==> config.mk <==
export PLATFORM = asap7
export DESIGN_NAME = loba_seq_ctrl
export DESIGN_NICKNAME = d
export VERILOG_FILES = /design/src/rtl/loba_seq_ctrl.sv
export SDC_FILE = /design/constraint.sdc
export NUM_CORES = 1
export LEC_CHECK = 0
export BUFFER_PORTS_ARGS = -buffer_cell BUFx2_ASAP7_75t_R
export CELL_PAD_IN_SITES_DETAIL_PLACEMENT = 0
export CELL_PAD_IN_SITES_GLOBAL_PLACEMENT = 2
export CORE_MARGIN = 1.2
export CORE_UTILIZATION = 36
export CORNER = TC
export DETAILED_ROUTE_END_ITERATION = 12
export PLACE_DENSITY = 0.86
export SLEW_MARGIN = 25
export SYNTH_ARGS = -nofsm -noshare
export SYNTH_HDL_FRONTEND = slang
export SYNTH_SLANG_ARGS = --single-unit
==> constraint.sdc <==
# times in ps, capacitances in fF
create_clock -name clk -period 850 [get_ports clk]
set_input_delay 170 -clock clk [delete_from_list [all_inputs] [get_ports clk]]
set_output_delay 170 -clock clk [all_outputs]
set_load 0.5 [all_outputs]
==> src/rtl/loba_seq_ctrl.sv <==
// loba_seq_ctrl: sequential LOBA (leading-one based) approximate multiplier.
// Each operand is reduced to two K-bit segments taken from its leading
// ones. The product of the segments is built one term per cycle.
//
// Ports:
//   clk, rst_n          clock, asynchronous active-low reset
//   in_valid / in_ready request handshake (ready only while idle)
//   a [NA], b [NB]      operands, captured on accept
//   mode [2]            number of extra partial-product terms (0..3)
//   out_valid/out_ready result handshake
//   r [NA+NB]           approximate product, held after hand-off
//   busy                high whenever the block is not idle
//
// Build option: define LOBA_SEQ_SIGNED_EN for two's-complement operands.
// Without it, a, b and r are unsigned and no sign logic exists.
module loba_seq_ctrl #(
    parameter int K  = 4,
    parameter int NA = 16,
    parameter int NB = 16
) (
    input  logic             clk,
    input  logic             rst_n,
    input  logic             in_valid,
    output logic             in_ready,
    input  logic [NA-1:0]    a,
    input  logic [NB-1:0]    b,
    input  logic [1:0]       mode,
    output logic             out_valid,
    input  logic             out_ready,
    output logic [NA+NB-1:0] r,
    output logic             busy
);

    localparam int W  = NA + NB;
    localparam int NM = (NA > NB) ? NA : NB;
    localparam int KW = $clog2(NM);
    localparam int SW = $clog2(W) + 1;

    localparam logic [1:0] S_IDLE  = 2'd0;
    localparam logic [1:0] S_SPLIT = 2'd1;
    localparam logic [1:0] S_ACC   = 2'd2;
    localparam logic [1:0] S_DONE  = 2'd3;

    logic [1:0]    state;
    logic [NA-1:0] a_q;
    logic [NB-1:0] b_q;
    logic [1:0]    mode_q;
    logic [1:0]    cnt;
    logic [W-1:0]  acc;
    logic [K-1:0]  ah, al, bh, bl;
    logic [KW-1:0] kha, kla, khb, klb;
`ifdef LOBA_SEQ_SIGNED_EN
    logic          neg_q;
`endif

    // Index of the leading one, never below K-1 so a full
    // K-bit window always fits under it.
    function automatic logic [KW-1:0] top_idx(
        input logic [NM-1:0] x
    );
        logic [KW-1:0] k;
        k = KW'(K-1);
        for (int i = K; i < NM; i++) begin
            if (x[i]) k = KW'(i);
        end
        return k;
    endfunction

    // K-bit window ending at bit k.
    function automatic logic [K-1:0] seg(
        input logic [NM-1:0] x,
        input logic [KW-1:0] k
    );
        return K'(x >> (k - KW'(K-1)));
    endfunction

    // Bits strictly below the window ending at bit k.
    function automatic logic [NM-1:0] low_part(
        input logic [NM-1:0] x,
        input logic [KW-1:0] k
    );
        logic [NM-1:0] m;
        m = (NM'(1) << (k - KW'(K-1))) - NM'(1);
        return x & m;
    endfunction

    // Segment extraction for the captured operands.
    logic [NM-1:0] xa, xb, la, lb;
    logic [KW-1:0] kha_c, kla_c, khb_c, klb_c;

    always_comb begin
        xa    = NM'(a_q);
        xb    = NM'(b_q);
        kha_c = top_idx(xa);
        khb_c = top_idx(xb);
        la    = low_part(xa, kha_c);
        lb    = low_part(xb, khb_c);
        kla_c = top_idx(la);
        klb_c = top_idx(lb);
    end

    // Current term: cnt[1] picks the a segment, cnt[0] the b segment,
    // giving the order hh, hl, lh, ll.
    logic [K-1:0]   pa, pb;
    logic [KW-1:0]  ka, kb;
    logic [2*K-1:0] prod;
    logic [SW-1:0]  sh;
    logic [W-1:0]   term;
    logic [W-1:0]   sum;
    logic [W-1:0]   fin;

    always_comb begin
        pa   = cnt[1] ? al  : ah;
        ka   = cnt[1] ? kla : kha;
        pb   = cnt[0] ? bl  : bh;
        kb   = cnt[0] ? klb : khb;
        prod = {{K{1'b0}}, pa} * {{K{1'b0}}, pb};
        sh   = SW'(ka) + SW'(kb) - SW'(2*(K-1));
        term = W'(prod) << sh;
        sum  = acc + term;
`ifdef LOBA_SEQ_SIGNED_EN
        fin  = neg_q ? (~sum + W'(1)) : sum;
`else
        fin  = sum;
`endif
    end

    assign in_ready  = (state == S_IDLE);
    assign busy      = (state != S_IDLE);
    assign out_valid = (state == S_DONE);

    always_ff @(posedge clk or negedge rst_n) begin
        if (!rst_n) begin
            state  <= S_IDLE;
            a_q    <= '0;
            b_q    <= '0;
            mode_q <= '0;
            cnt    <= '0;
            acc    <= '0;
            ah     <= '0;
            al     <= '0;
            bh     <= '0;
            bl     <= '0;
            kha    <= '0;
            kla    <= '0;
            khb    <= '0;
            klb    <= '0;
            r      <= '0;
`ifdef LOBA_SEQ_SIGNED_EN
            neg_q  <= 1'b0;
`endif
        end else begin
            unique case (state)
                S_IDLE: begin
                    if (in_valid) begin
`ifdef LOBA_SEQ_SIGNED_EN
                        // Most negative value maps to 2^(N-1),
                        // which still fits as an unsigned magnitude.
                        a_q   <= a[NA-1] ? (~a + NA'(1)) : a;
                        b_q   <= b[NB-1] ? (~b + NB'(1)) : b;
                        neg_q <= a[NA-1] ^ b[NB-1];
`else
                        a_q   <= a;
                        b_q   <= b;
`endif
                        mode_q <= mode;
                        state  <= S_SPLIT;
                    end
                end
                S_SPLIT: begin
                    ah    <= seg(xa, kha_c);
                    al    <= seg(la, kla_c);
                    bh    <= seg(xb, khb_c);
                    bl    <= seg(lb, klb_c);
                    kha   <= kha_c;
                    kla   <= kla_c;
                    khb   <= khb_c;
                    klb   <= klb_c;
                    acc   <= '0;
                    cnt   <= '0;
                    state <= S_ACC;
                end
                S_ACC: begin
                    acc <= sum;
                    cnt <= cnt + 2'd1;
                    if (cnt == mode_q) begin
                        r     <= fin;
                        state <= S_DONE;
                    end
                end
                S_DONE: begin
                    if (out_ready) state <= S_IDLE;
                end
                default: state <= S_IDLE;
            endcase
        end
    end

endmodule

**Word-level counts from Yosys, hierarchy flattened**

Index checks and enable logic that the tools add are counted.

- Bits in registers: 134
- Output and inout port bits: 35
- Logic and storage cells: 106

- Add/sub/neg operators: 10
- Multipliers: 1
- Equal/unequal tests: 7
- Shift-type cells: 7
- Muxes and demuxes: 58
- Bitwise operators: 2
- Reductions and logical operators: 6

Operator list:

| operator | number |
|---|---|
| 4-bit 2-to-1 mux | 47 |
| 32-bit case mux with 2 select lines | 1 |
| 16-bit by 4-bit >> shifter with 4-bit output | 4 |
| 32-bit adder | 1 |
| 16-bit bitwise AND | 2 |
| 1-bit by 4-bit left shift with 16-bit output, first input constant | 2 |
| 8-bit by 6-bit left shift with 32-bit output | 1 |
| 16-bit by 2-bit subtractor with 16-bit output, second input constant | 2 |
| 4-bit by 2-bit subtractor with 4-bit output, second input constant | 4 |
| 3-bit 2-to-1 mux | 5 |
| 4-bit by 4-bit multiplier with 8-bit output | 1 |
| 2-bit case mux with 4 select lines | 1 |
| 2-bit 2-to-1 mux | 3 |
| 5-bit by 3-bit subtractor with 6-bit output, second input constant | 1 |
| 4-bit by 4-bit adder with 5-bit output | 1 |
| 2-bit == test, second input constant | 2 |
| 2-bit != test, second input constant | 2 |
| 2-bit case mux with 2 select lines | 1 |
| 2-bit AND reduction | 2 |
| 2-bit nonzero test | 2 |
| 3-bit AND reduction | 1 |
| 2-bit by 1-bit adder with 2-bit output, second input constant | 1 |
| 2-bit by 1-bit == test with 1-bit output, second input constant | 1 |
| 2-bit == test | 1 |
| 2 further kinds | 2 |

**Depth between registers and ports, before layout**

Gate-level depths: netlist (run 1).

- Depth after elaboration: 30
- Depth in mapped cells: 25

**Least setup slack after synthesis (run 1)**

Ideal clock, no wire load.

- Kind: register to register
- From: reg cnt[0]
- To: reg acc[30]
- Library setup time: 19.1 ps
- Data arrival time: 897.3 ps
- Required time: 830.9 ps
- Path slack: -66.4 ps
- Cell stages (with the launch flop): 24
- Period minus slack after synthesis: 916.4 ps
- Cell sequence: DFFASRHQNx1 -> BUFx6f -> AND2x2 -> AOI21x1 -> NAND2x1 -> XNOR2x2 -> XNOR2x2 -> FAx1 -> INVx1 -> FAx1 -> FAx1 -> NAND2x1 -> AND2x2 -> NOR3x1 -> AO21x1 -> AO21x1 -> OA211x2 -> AO31x2 -> AO32x1 -> OR4x1 -> OA211x2 -> AO221x1 -> XOR2x2 -> AO21x1

- Cells in the longest elaborated chain, start to end: 6

Ends and longest elaborated chain:

| what | RTL line | source |
|---|---|---|
| start, declared | 48 | `logic [1:0] cnt;` |
| start signal, assigned | 185 | `cnt <= cnt + 2'd1;` |
| branches (longest 3 deep; another with 4-bit by 4-bit multiplier with 8-bit output) | n/a |  |
| 8-bit by 6-bit left shift with 32-bit output (*) | 119 | `term = W'(prod) << sh;` |
| 32-bit adder (*) | 120 | `sum = acc + term;` |
| 32-bit case mux with 2 select lines (*) | 153 | `unique case (state)` |
| end signal, assigned | 184 | `acc <= sum;` |
| end, declared | 49 | `logic [W-1:0] acc;` |

Every way passes the cells marked *.
A chain may end at the register's enable or synchronous reset.

**Worst setup path in the final report (run 1)**

- From: reg cnt[1]
- To: reg acc[30]

- Cells in the longest elaborated chain, start to end: 6

Ends and longest elaborated chain:

| what | RTL line |
|---|---|
| branches (longest 3 deep; another with 4-bit by 4-bit multiplier with 8-bit output) | n/a |
| 8-bit by 6-bit left shift with 32-bit output (*) | 119 |
| 32-bit adder (*) | 120 |
| 32-bit case mux with 2 select lines (*) | 153 |

Marked as above.

==> flow_metrics.env, run 1 <==
export IMPL_synth_top_area_frac=0.270
export IMPL_max_freq_mhz=1200
export IMPL_tns_ps=0
export IMPL_drtIter0Drc=336
export IMPL_fin_crit_ps=832
export IMPL_outcome="complete, no violations"
export IMPL_overflow=0
export IMPL_finClkSkew_ps=13.9
export IMPL_cts_buffer_depth=2
export IMPL_dieArea_um2=639
export IMPL_grt_pass1_vias=13200
export IMPL_cts_sinks=134
export IMPL_vias=14800
export IMPL_synth_largest_area_cell="DFFASRHQNx1"
export IMPL_critPathLaunchType="register"
export IMPL_cp_num_buf_inv=4
export IMPL_critPathTopFamily="compound AO/OA/AOI/OAI gates"
export IMPL_rsz0062_at_grt="true"
export IMPL_hold_path_startpoint="ah[3]$_DFFE_PN0P_"
export IMPL_slew_headroom=0.410
export IMPL_antenna_left=0
export IMPL_io_pins=73
export IMPL_grtUsageTotal=0.0836
export IMPL_seq_area_frac_synth=0.270
export IMPL_cp_arrival_ps=890
export IMPL_setup_worst_path_start="cnt[1]$_DFFE_PN0P_"
export IMPL_final_max_slew_viol_count=0
export IMPL_cts_root_buf="BUFx8"
export IMPL_die_h_um=25.3
export IMPL_ys_seq_elements=134
export IMPL_endpoint_kind="register"
export IMPL_synth_flop_cell="DFFASRHQNx1"
export IMPL_place_gp_congestion=0.580
export IMPL_period_share=0.979
export IMPL_cpPeakStageDelay_ps=80
export IMPL_crit_chain="INVx2 > BUFx3 > AOI21x1 > NAND2x1 > XNOR2x2 > XNOR2x2 > FAx1 > INVx1 > FAx1 > BUFx3 > NOR2x1 > OA211x2 > AO221x1 > OR3x1 > AOI221x1 > AO221x1 > AOI21x1 > XNOR2x2 > AO32x1 > OR4x1 > OA211x2 > AO221x1 > XOR2x2 > AO21x1"
export IMPL_yosysWarnings=1
export IMPL_cts_tree="built"
export IMPL_drv_cap=0
export IMPL_fin_nets=1777
export IMPL_cp_max_fo=6
export IMPL_rows=84
export IMPL_postPlaceCellArea_um2=203
export IMPL_worst_pin_slew_ps=189
export IMPL_reg2reg_from="cnt[1]$_DFFE_PN0P_"
export IMPL_wl_m4_um=256
export IMPL_ys_top_cells_by_area="DFFASRHQNx1 (27%), AO21x1 (9.8%), AND2x2 (5.2%), XNOR2x2 (4.9%), OA21x2 (4.4%)"
export IMPL_grt_max_degree=73
export IMPL_wire_per_inst_um=2.33
export IMPL_syn_area_um2=188
export IMPL_regToRegSetupSlack_ps=18
export IMPL_n_fill_cell=2678
export IMPL_core_area_um2=517
export IMPL_wl_m2_mm=1.73
export IMPL_diodes=0
export IMPL_start_util=0.365
export IMPL_synth_cell_types=48
export IMPL_drt_vias_per_instance=7.72
export IMPL_clkLatencyLatePin_ps=87
export IMPL_hold_class="register to register"
export IMPL_layout_drive_gt1_share=0.367
export IMPL_multi_input_area_um2=126
export IMPL_drc=0
export IMPL_netlist_instances=1511
export IMPL_dp_hpwl_mm=3.41
export IMPL_finalSetupViolCount=0
export IMPL_avgSynthCellArea_um2=0.125
export IMPL_path_class="register to register"
export IMPL_async_flop_share=1.00
export IMPL_io_buffers=72
export IMPL_clk_pin_slew_ps=12
export IMPL_cts_buffers=17
export IMPL_area_growth_pct=13.3
export IMPL_crit_slowest_cell="DFFASRHQNx1"
export IMPL_m3_length_mm=2.40
export IMPL_report_final_hold_viol_count=0
export IMPL_die_x_um=25.3
export IMPL_post_route_cell_area_um2=214
export IMPL_worstPathRequired_ps=908
export IMPL_cts_hold_buf=0
export IMPL_drt_wl_total_mm=4.46
export IMPL_seqCellArea_um2=50.8
export IMPL_htreeDepth=4
export IMPL_first_pass_iters=4
export IMPL_grt_pass1_wl_mm=6.90
cell type report:
cell class | count | area share
multi-input combinational | 1170 | 0.590
sequential | 134 | 0.238
timing repair buffer | 159 | 0.0631
clock buffer | 21 | 0.0281
tie | 134 | 0.0274
inverter | 116 | 0.0239
tap | 168 | 0.0229
clock inverter | 11 | 0.00690
kinds of logic after synthesis:
group           synth area share
simple gates               0.252
compound gates             0.327
other cells             0.000232
flops                      0.270
xor+xnor                  0.0668
buf+inv                   0.0642
fa+ha+maj                 0.0201
layout by cell type (no fill, tap or decap), drive strengths merged, types with 4 or more instances in the layout:
cell type,instances
AO21,213
BUF,180
DFFASRHQN,134
TIEHI,134
INV,125
AND2,114
AND3,93
NOR2,90
NAND2,86
OA21,82
OA211,66
XNOR2,63
AOI21,48
OR2,45
OR3,40
AO221,22
OAI21,21
MAJ,18
OR4,17
XOR2,15
AND4,15
AO22,15
AO32,14
AO211,12
AOI22,9
AOI211,9
NAND3,7
FA,7
NOR3,6
OA31,6
AO31,6
AND5,5
OA22,5
OAI22,5
AOI221,4
OR5,4
state kept, by name (all words and copies together), names as in the netlist:
| signal | cells |
|---|---|
| a_q | 16 |
| acc | 32 |
| ah | 4 |
| al | 4 |
| b_q | 16 |
| bh | 4 |
| bl | 4 |
| cnt | 2 |
| kha | 4 |
| khb | 4 |
| kla | 4 |
| klb | 4 |
| mode_q | 2 |
| r | 32 |
| state | 2 |
cell usage after synthesis (17+ instances only):
library cell    n
AO21x1        212
DFFASRHQNx1   134
INVx1         114
AND2x2        113
AND3x1         93
NOR2x1         90
NAND2x1        85
BUFx2          84
OA21x2         82
OA211x2        66
XNOR2x2        58
AOI21x1        48
OR2x2          45
OR3x1          40
AO221x1        22
OAI21x1        21
MAJx2          18
OR4x1          17
repair_timing:
action | CTS | global route
endpoints found under the hold margin | 0 | 0
gates cloned | 0 | 0
gates resized for setup | 1 | 13
setup endpoints to repair | 29 | 24
pin swaps | 4 | 26
setup buffers | 6 | 23
final timing paths:
| kind | endpoint | depth (start not counted) |
|---|---|---|
| max reg2reg | acc[30]$_DFFE_PN0P_ | 24 |
| min in group asynchronous | r[18]$_DFFE_PN0P_ | 1 |
| min reg2reg | ah[3]$_DFFE_PN0P_ | 1 |
| max in group asynchronous | a_q[8]$_DFFE_PN0P_ | 2 |
| max | acc[30]$_DFFE_PN0P_ | 24 |
| min | ah[3]$_DFFE_PN0P_ | 1 |
worst reg2reg max path: cells and delay by family, from the launching register on:
family          cells  stage delay, ps
compound gates     10             320
xor+xnor            4             140
simple gates        4             103
buf+inv             4              96
flops               1              80
fa+ha+maj           2              69
routing by layer:
metal / share of wire / track usage
M6: 0 / 0
M2: 0.39 / 0.184
M7: 0 / 0
M5: 0.017 / 0.0181
M4: 0.057 / 0.0205
M3: 0.54 / 0.181
through the flow:
| stage | setup slack, ps | hold slack, ps | utilization | std cells |
|---|---|---|---|---|
| finish | 18.2 | 58.4 | 0.413 | 1913 |
| detailed placement | -34.3 | 58.7 | 0.393 | 1852 |
| global route | -6.65 | 60.3 | 0.413 | 1913 |
| floorplan | -50.5 | 53.5 | - | 1644 |
| CTS | 1.49 | 58.5 | 0.408 | 1890 |
| global placement | -25.1 | 57.0 | 0.393 | 1852 |
Power of run 1 is not shown: default switching activity piles up to over one toggle a cycle in this logic, so the estimate is an artifact.
==> inputs of run 2 (changes only) <==
--- a/config.mk
+++ b/config.mk
@@ -8,6 +8,7 @@
 export BUFFER_PORTS_ARGS = -buffer_cell BUFx2_ASAP7_75t_R
 export CELL_PAD_IN_SITES_DETAIL_PLACEMENT = 0
 export CELL_PAD_IN_SITES_GLOBAL_PLACEMENT = 2
+export CORE_ASPECT_RATIO = 0.75
 export CORE_MARGIN = 1.2
 export CORE_UTILIZATION = 36
 export CORNER = TC
==> flow_metrics.env, run 2 (same netlist as run 1, synthesis figures left out) <==
export IMPL_outcome="complete, no violations"
export IMPL_endpoint_kind="register"
export IMPL_cts_sinks=134
export IMPL_area_growth_pct=13.7
export IMPL_drv_cap=0
export IMPL_wl_m2_mm=2.07
export IMPL_cts_buffer_depth=2
export IMPL_dp_hpwl_mm=3.49
export IMPL_grt_pass1_wl_mm=7.04
export IMPL_max_freq_mhz=1210
export IMPL_core_area_um2=512
export IMPL_slew_headroom=0.382
export IMPL_placed_cells=1886
export IMPL_path_class="register to register"
export IMPL_fin_ws_ps=22.0
export IMPL_drt_vias_per_instance=7.79
export IMPL_vias=15100
export IMPL_die_h_um=22.2
export IMPL_clkLatencyLatePin_ps=96
export IMPL_clk_pin_slew_ps=13
export IMPL_fin_nets=1791
export IMPL_finalSetupViolCount=0
export IMPL_wire_per_inst_um=2.37
export IMPL_critPathLaunchType="register"
export IMPL_dieArea_um2=640
export IMPL_cp_max_fo=9
export IMPL_dp_slack_ps=-42.6
export IMPL_first_pass_iters=4
export IMPL_htreeDepth=4
export IMPL_layout_commonest_cell="AO21x1"
export IMPL_overflow=0
export IMPL_report_final_hold_viol_count=0
export IMPL_worstPathRequired_ps=914
export IMPL_drt_wl_total_mm=4.59
export IMPL_io_buffers=72
export IMPL_rows=72
export IMPL_start_util=0.368
export IMPL_layout_drive_gt1_share=0.371
export IMPL_grt_max_degree=75
export IMPL_drtIter0Drc=432
export IMPL_drc=0
export IMPL_cp_arrival_ps=892
export IMPL_cts_buffers=17
export IMPL_cts_tree="built"
export IMPL_diodes=0
export IMPL_worst_pin_slew_ps=198
export IMPL_period_share=0.974
export IMPL_tns_ps=0
export IMPL_final_cell_mix="AO21x1 (208), DFFASRHQNx1 (134), TIEHIx1 (134), INVx1 (113), AND2x2 (110)"
export IMPL_holdWs_ps=57.7
export IMPL_place_gp_congestion=0.601
export IMPL_cts_hold_buf=0
export IMPL_grtUsageTotal=0.0858
export IMPL_antenna_left=0
export IMPL_wl_m4_um=416
export IMPL_hold_class="register to register"
export IMPL_io_pins=73
export IMPL_grt_pass1_vias=13100
export IMPL_fin_cells=1938
export IMPL_cts_root_buf="BUFx8"
export IMPL_final_max_slew_viol_count=0
export IMPL_finClkSkew_ps=20.8
export IMPL_reg_top3="acc x32, r x32"
export IMPL_die_x_um=28.8
export IMPL_m3_length_mm=2.03
export IMPL_fin_crit_ps=828
==> run 2: timing repair <==
action | 4_1_cts | 5_1_grt
pin swaps | 12 | 22
endpoints found under the setup margin | 39 | 20
hold endpoints to repair | 0 | 0
gates resized for setup | 5 | 3
setup buffers | 8 | 14
==> run 2: per-stage QoR <==
stage,utilization,cell area (um^2)
floorplan,-,195
finish,0.418,214
detailed placement,0.401,205
CTS,0.416,213
global route,0.418,214
global placement,0.401,205
==> run 2: final timing paths <==
path	from	slack [ps]	depth (start not counted)	end
hold reg to reg	ah[3]$_DFFE_PN0P_	58	1	ah[3]$_DFFE_PN0P_
setup reg to reg	cnt[1]$_DFFE_PN0P_	22	24	acc[30]$_DFFE_PN0P_
min in group asynchronous	rst_n	105	1	r[16]$_DFFE_PN0P_
max in group asynchronous	rst_n	575	2	a_q[10]$_DFFE_PN0P_
setup / recovery	cnt[1]$_DFFE_PN0P_	22	24	acc[30]$_DFFE_PN0P_
hold / removal	ah[3]$_DFFE_PN0P_	58	1	ah[3]$_DFFE_PN0P_
==> run 2: metal layers <==
| metal | vias to the layer above | part of all wire | GRT usage |
|---|---|---|---|
| M7 | - | 0 | 0 |
| M4 | 69 | 0.091 | 0.0247 |
| M3 | 828 | 0.44 | 0.152 |
| M2 | 8524 | 0.45 | 0.228 |
| M1 | 5683 | - | - |
| M5 | 2 | 0.015 | 0.0155 |
| M6 | 0 | 0 | 0 |
==> run 2: area by class of cell <==
| type | count | area (um^2) |
|---|---|---|
| clock buffer | 17 | 5.31 |
| inverter | 116 | 5.12 |
| sequential | 134 | 50.8 |
| tie | 134 | 5.86 |
| multi-input combinational | 1170 | 126 |
| tap | 181 | 5.28 |
| clock inverter | 13 | 1.66 |
| fill | 2594 | 298 |
| timing repair buffer | 173 | 14.5 |
==> run 2: critical path, stage by stage, from the launching register on <==
cell and delay (ps):
DFFASRHQNx1 74, INVx2 16, BUFx3 22, BUFx4f 23
AOI21x1 17, BUFx3 27, AND2x2 23, FAx1 68
OA211x2 50, OR2x2 26, FAx1 40, BUFx3 25
NAND2x1 13, AND2x2 28, NOR3x1 16, AO21x1 30
AO21x2 36, MAJx2 31, AO33x2 45, MAJx2 32
AO211x2 32, OA211x2 42, AO221x1 35, XOR2x2 35
AO21x1 18
Power of run 2 is left out for the same reason.
==> inputs of run 3 (changes only) <==
--- a/config.mk
+++ b/config.mk
@@ -13,7 +13,7 @@
 export CORE_UTILIZATION = 36
 export CORNER = TC
 export DETAILED_ROUTE_END_ITERATION = 12
-export PLACE_DENSITY = 0.86
+export PLACE_DENSITY_LB_ADDON = 0.1
 export SLEW_MARGIN = 25
 export SYNTH_ARGS = -nofsm -noshare
 export SYNTH_HDL_FRONTEND = slang
==> flow_metrics.env, run 3 (same netlist as run 1, synthesis figures left out) <==
export IMPL_fin_ws_ps=7.95
export IMPL_finClkSkew_ps=9.41
export IMPL_critPathTopFamily="compound AO/OA/AOI/OAI gates"
export IMPL_die_x_um=28.8
export IMPL_n_fill_cell=2757
export IMPL_max_freq_mhz=1190
export IMPL_worstPathRequired_ps=910
export IMPL_clk_pin_slew_ps=14
export IMPL_fin_nets=1806
export IMPL_drt_vias_per_instance=7.81
export IMPL_start_util=0.368
export IMPL_grt_max_degree=84
export IMPL_overflow=0
export IMPL_cp_num_buf_inv=3
export IMPL_die_h_um=22.2
export IMPL_cp_arrival_ps=902
export IMPL_final_cell_mix="AO21x1 (207), DFFASRHQNx1 (134), TIEHIx1 (134), INVx1 (112), AND2x2 (107)"
export IMPL_rows=72
export IMPL_fin_crit_ps=842
export IMPL_drt_wl_total_mm=5.05
export IMPL_grtUsageTotal=0.0940
export IMPL_multi_input_area_um2=126
export IMPL_drc=0
export IMPL_hold_class="register to register"
export IMPL_wl_m2_mm=2.51
export IMPL_slew_headroom=0.328
export IMPL_htreeDepth=4
export IMPL_dieArea_um2=640
export IMPL_cts_tree="built"
export IMPL_crit_slowest_cell="DFFASRHQNx1"
export IMPL_cts_hold_buf=0
export IMPL_dp_hpwl_mm=3.78
export IMPL_reg_top3="acc x32, r x32"
export IMPL_first_pass_iters=4
export IMPL_cts_buffer_depth=2
export IMPL_cts_buffers=17
export IMPL_outcome="complete, no violations"
export IMPL_dp_slack_ps=-40.2
export IMPL_layout_commonest_cell="AO21x1"
export IMPL_drv_cap=0
export IMPL_m3_length_mm=2.08
export IMPL_final_max_slew_viol_count=0
export IMPL_cp_max_fo=4
export IMPL_place_gp_congestion=0.606
export IMPL_path_class="register to register"
export IMPL_drtIter0Drc=433
export IMPL_critPathLaunchType="register"
export IMPL_cts_sinks=134
export IMPL_cts_root_buf="BUFx8"
export IMPL_grt_pass1_wl_mm=7.55
export IMPL_io_buffers=72
export IMPL_grt_pass1_vias=13300
export IMPL_diodes=0
export IMPL_worst_pin_slew_ps=215
export IMPL_core_area_um2=512
export IMPL_layout_drive_gt1_share=0.379
export IMPL_report_final_hold_viol_count=0
export IMPL_rsz0062_at_grt="true"
export IMPL_antenna_left=0
export IMPL_clkLatencyLatePin_ps=85
export IMPL_period_share=0.991
export IMPL_wl_m4_um=359
export IMPL_io_pins=73
export IMPL_vias=15300
export IMPL_wire_per_inst_um=2.58
export IMPL_crit_chain="BUFx3 > AND2x4 > AOI21x1 > AND2x2 > XNOR2x2 > XNOR2x2 > FAx1 > INVx1 > FAx1 > BUFx3 > NOR2x1 > OA211x2 > AO221x1 > OR3x1 > AOI221x1 > AO221x1 > AOI21x1 > XNOR2x2 > AO32x1 > OR4x1 > OA211x2 > AO221x1 > XOR2x2 > AO21x1"
export IMPL_area_growth_pct=15.5
export IMPL_endpoint_kind="register"
export IMPL_finalSetupViolCount=0
export IMPL_seqCellArea_um2=50.8
export IMPL_cpPeakStageDelay_ps=69
export IMPL_tns_ps=0
## run 3: repair_timing
item                                    in CTS  in global routing
gates resized for setup                      1                 21
endpoints found under the setup margin      34                 27
setup buffers                               12                 34
pin swaps                                    6                 47
## run 3: layout make-up
class / instances / area share
well taps: 181 / 0.0242
multi-input cells: 1170 / 0.579
clock buffers: 19 / 0.0261
clock inverters: 13 / 0.0111
tie cells: 134 / 0.0269
flip-flops and latches: 134 / 0.233
inverters: 116 / 0.0236
repair buffers: 188 / 0.0754
## run 3: path summary, 6_finish.rpt
check                                    from  cells past startpoint                  end  slack [ps]
setup / recovery           cnt[0]$_DFFE_PN0P_                     24  acc[30]$_DFFE_PN0P_           8
hold / removal             khb[1]$_DFFE_PN0P_                      1   khb[1]$_DFFE_PN0P_          57
setup reg to reg           cnt[0]$_DFFE_PN0P_                     24  acc[30]$_DFFE_PN0P_           8
hold reg to reg            khb[1]$_DFFE_PN0P_                      1   khb[1]$_DFFE_PN0P_          57
max in group asynchronous               rst_n                      3    bh[0]$_DFFE_PN0P_         581
min in group asynchronous               rst_n                      1    r[19]$_DFFE_PN0P_          96
## run 3: worst reg2reg max path: cells and delay by family (launching register included)
kind,cells,stage delay [ps]
compound gates,10,330
xor+xnor,4,135
fa+ha+maj,2,72
buf+inv,3,81
flops,1,69
simple gates,5,133
## run 3: layer usage
layer,track usage,part of all wire
M7,0,0
M6,0,0
M5,0.0174,0.020
M4,0.0267,0.071
M3,0.154,0.41
M2,0.265,0.50
## run 3: through the flow
stage | util | hold WS (ps) | area (um^2) | instances
after floorplan | - | 53.5 | 195 | 1644
after global placement | 0.399 | 58.5 | 204 | 1876
after detailed placement | 0.399 | 58.6 | 204 | 1876
after CTS | 0.417 | 58.3 | 213 | 1920
after global routing | 0.425 | 59.2 | 218 | 1955
final | 0.425 | 57.2 | 218 | 1955
Power of run 3 is left out for the same reason.
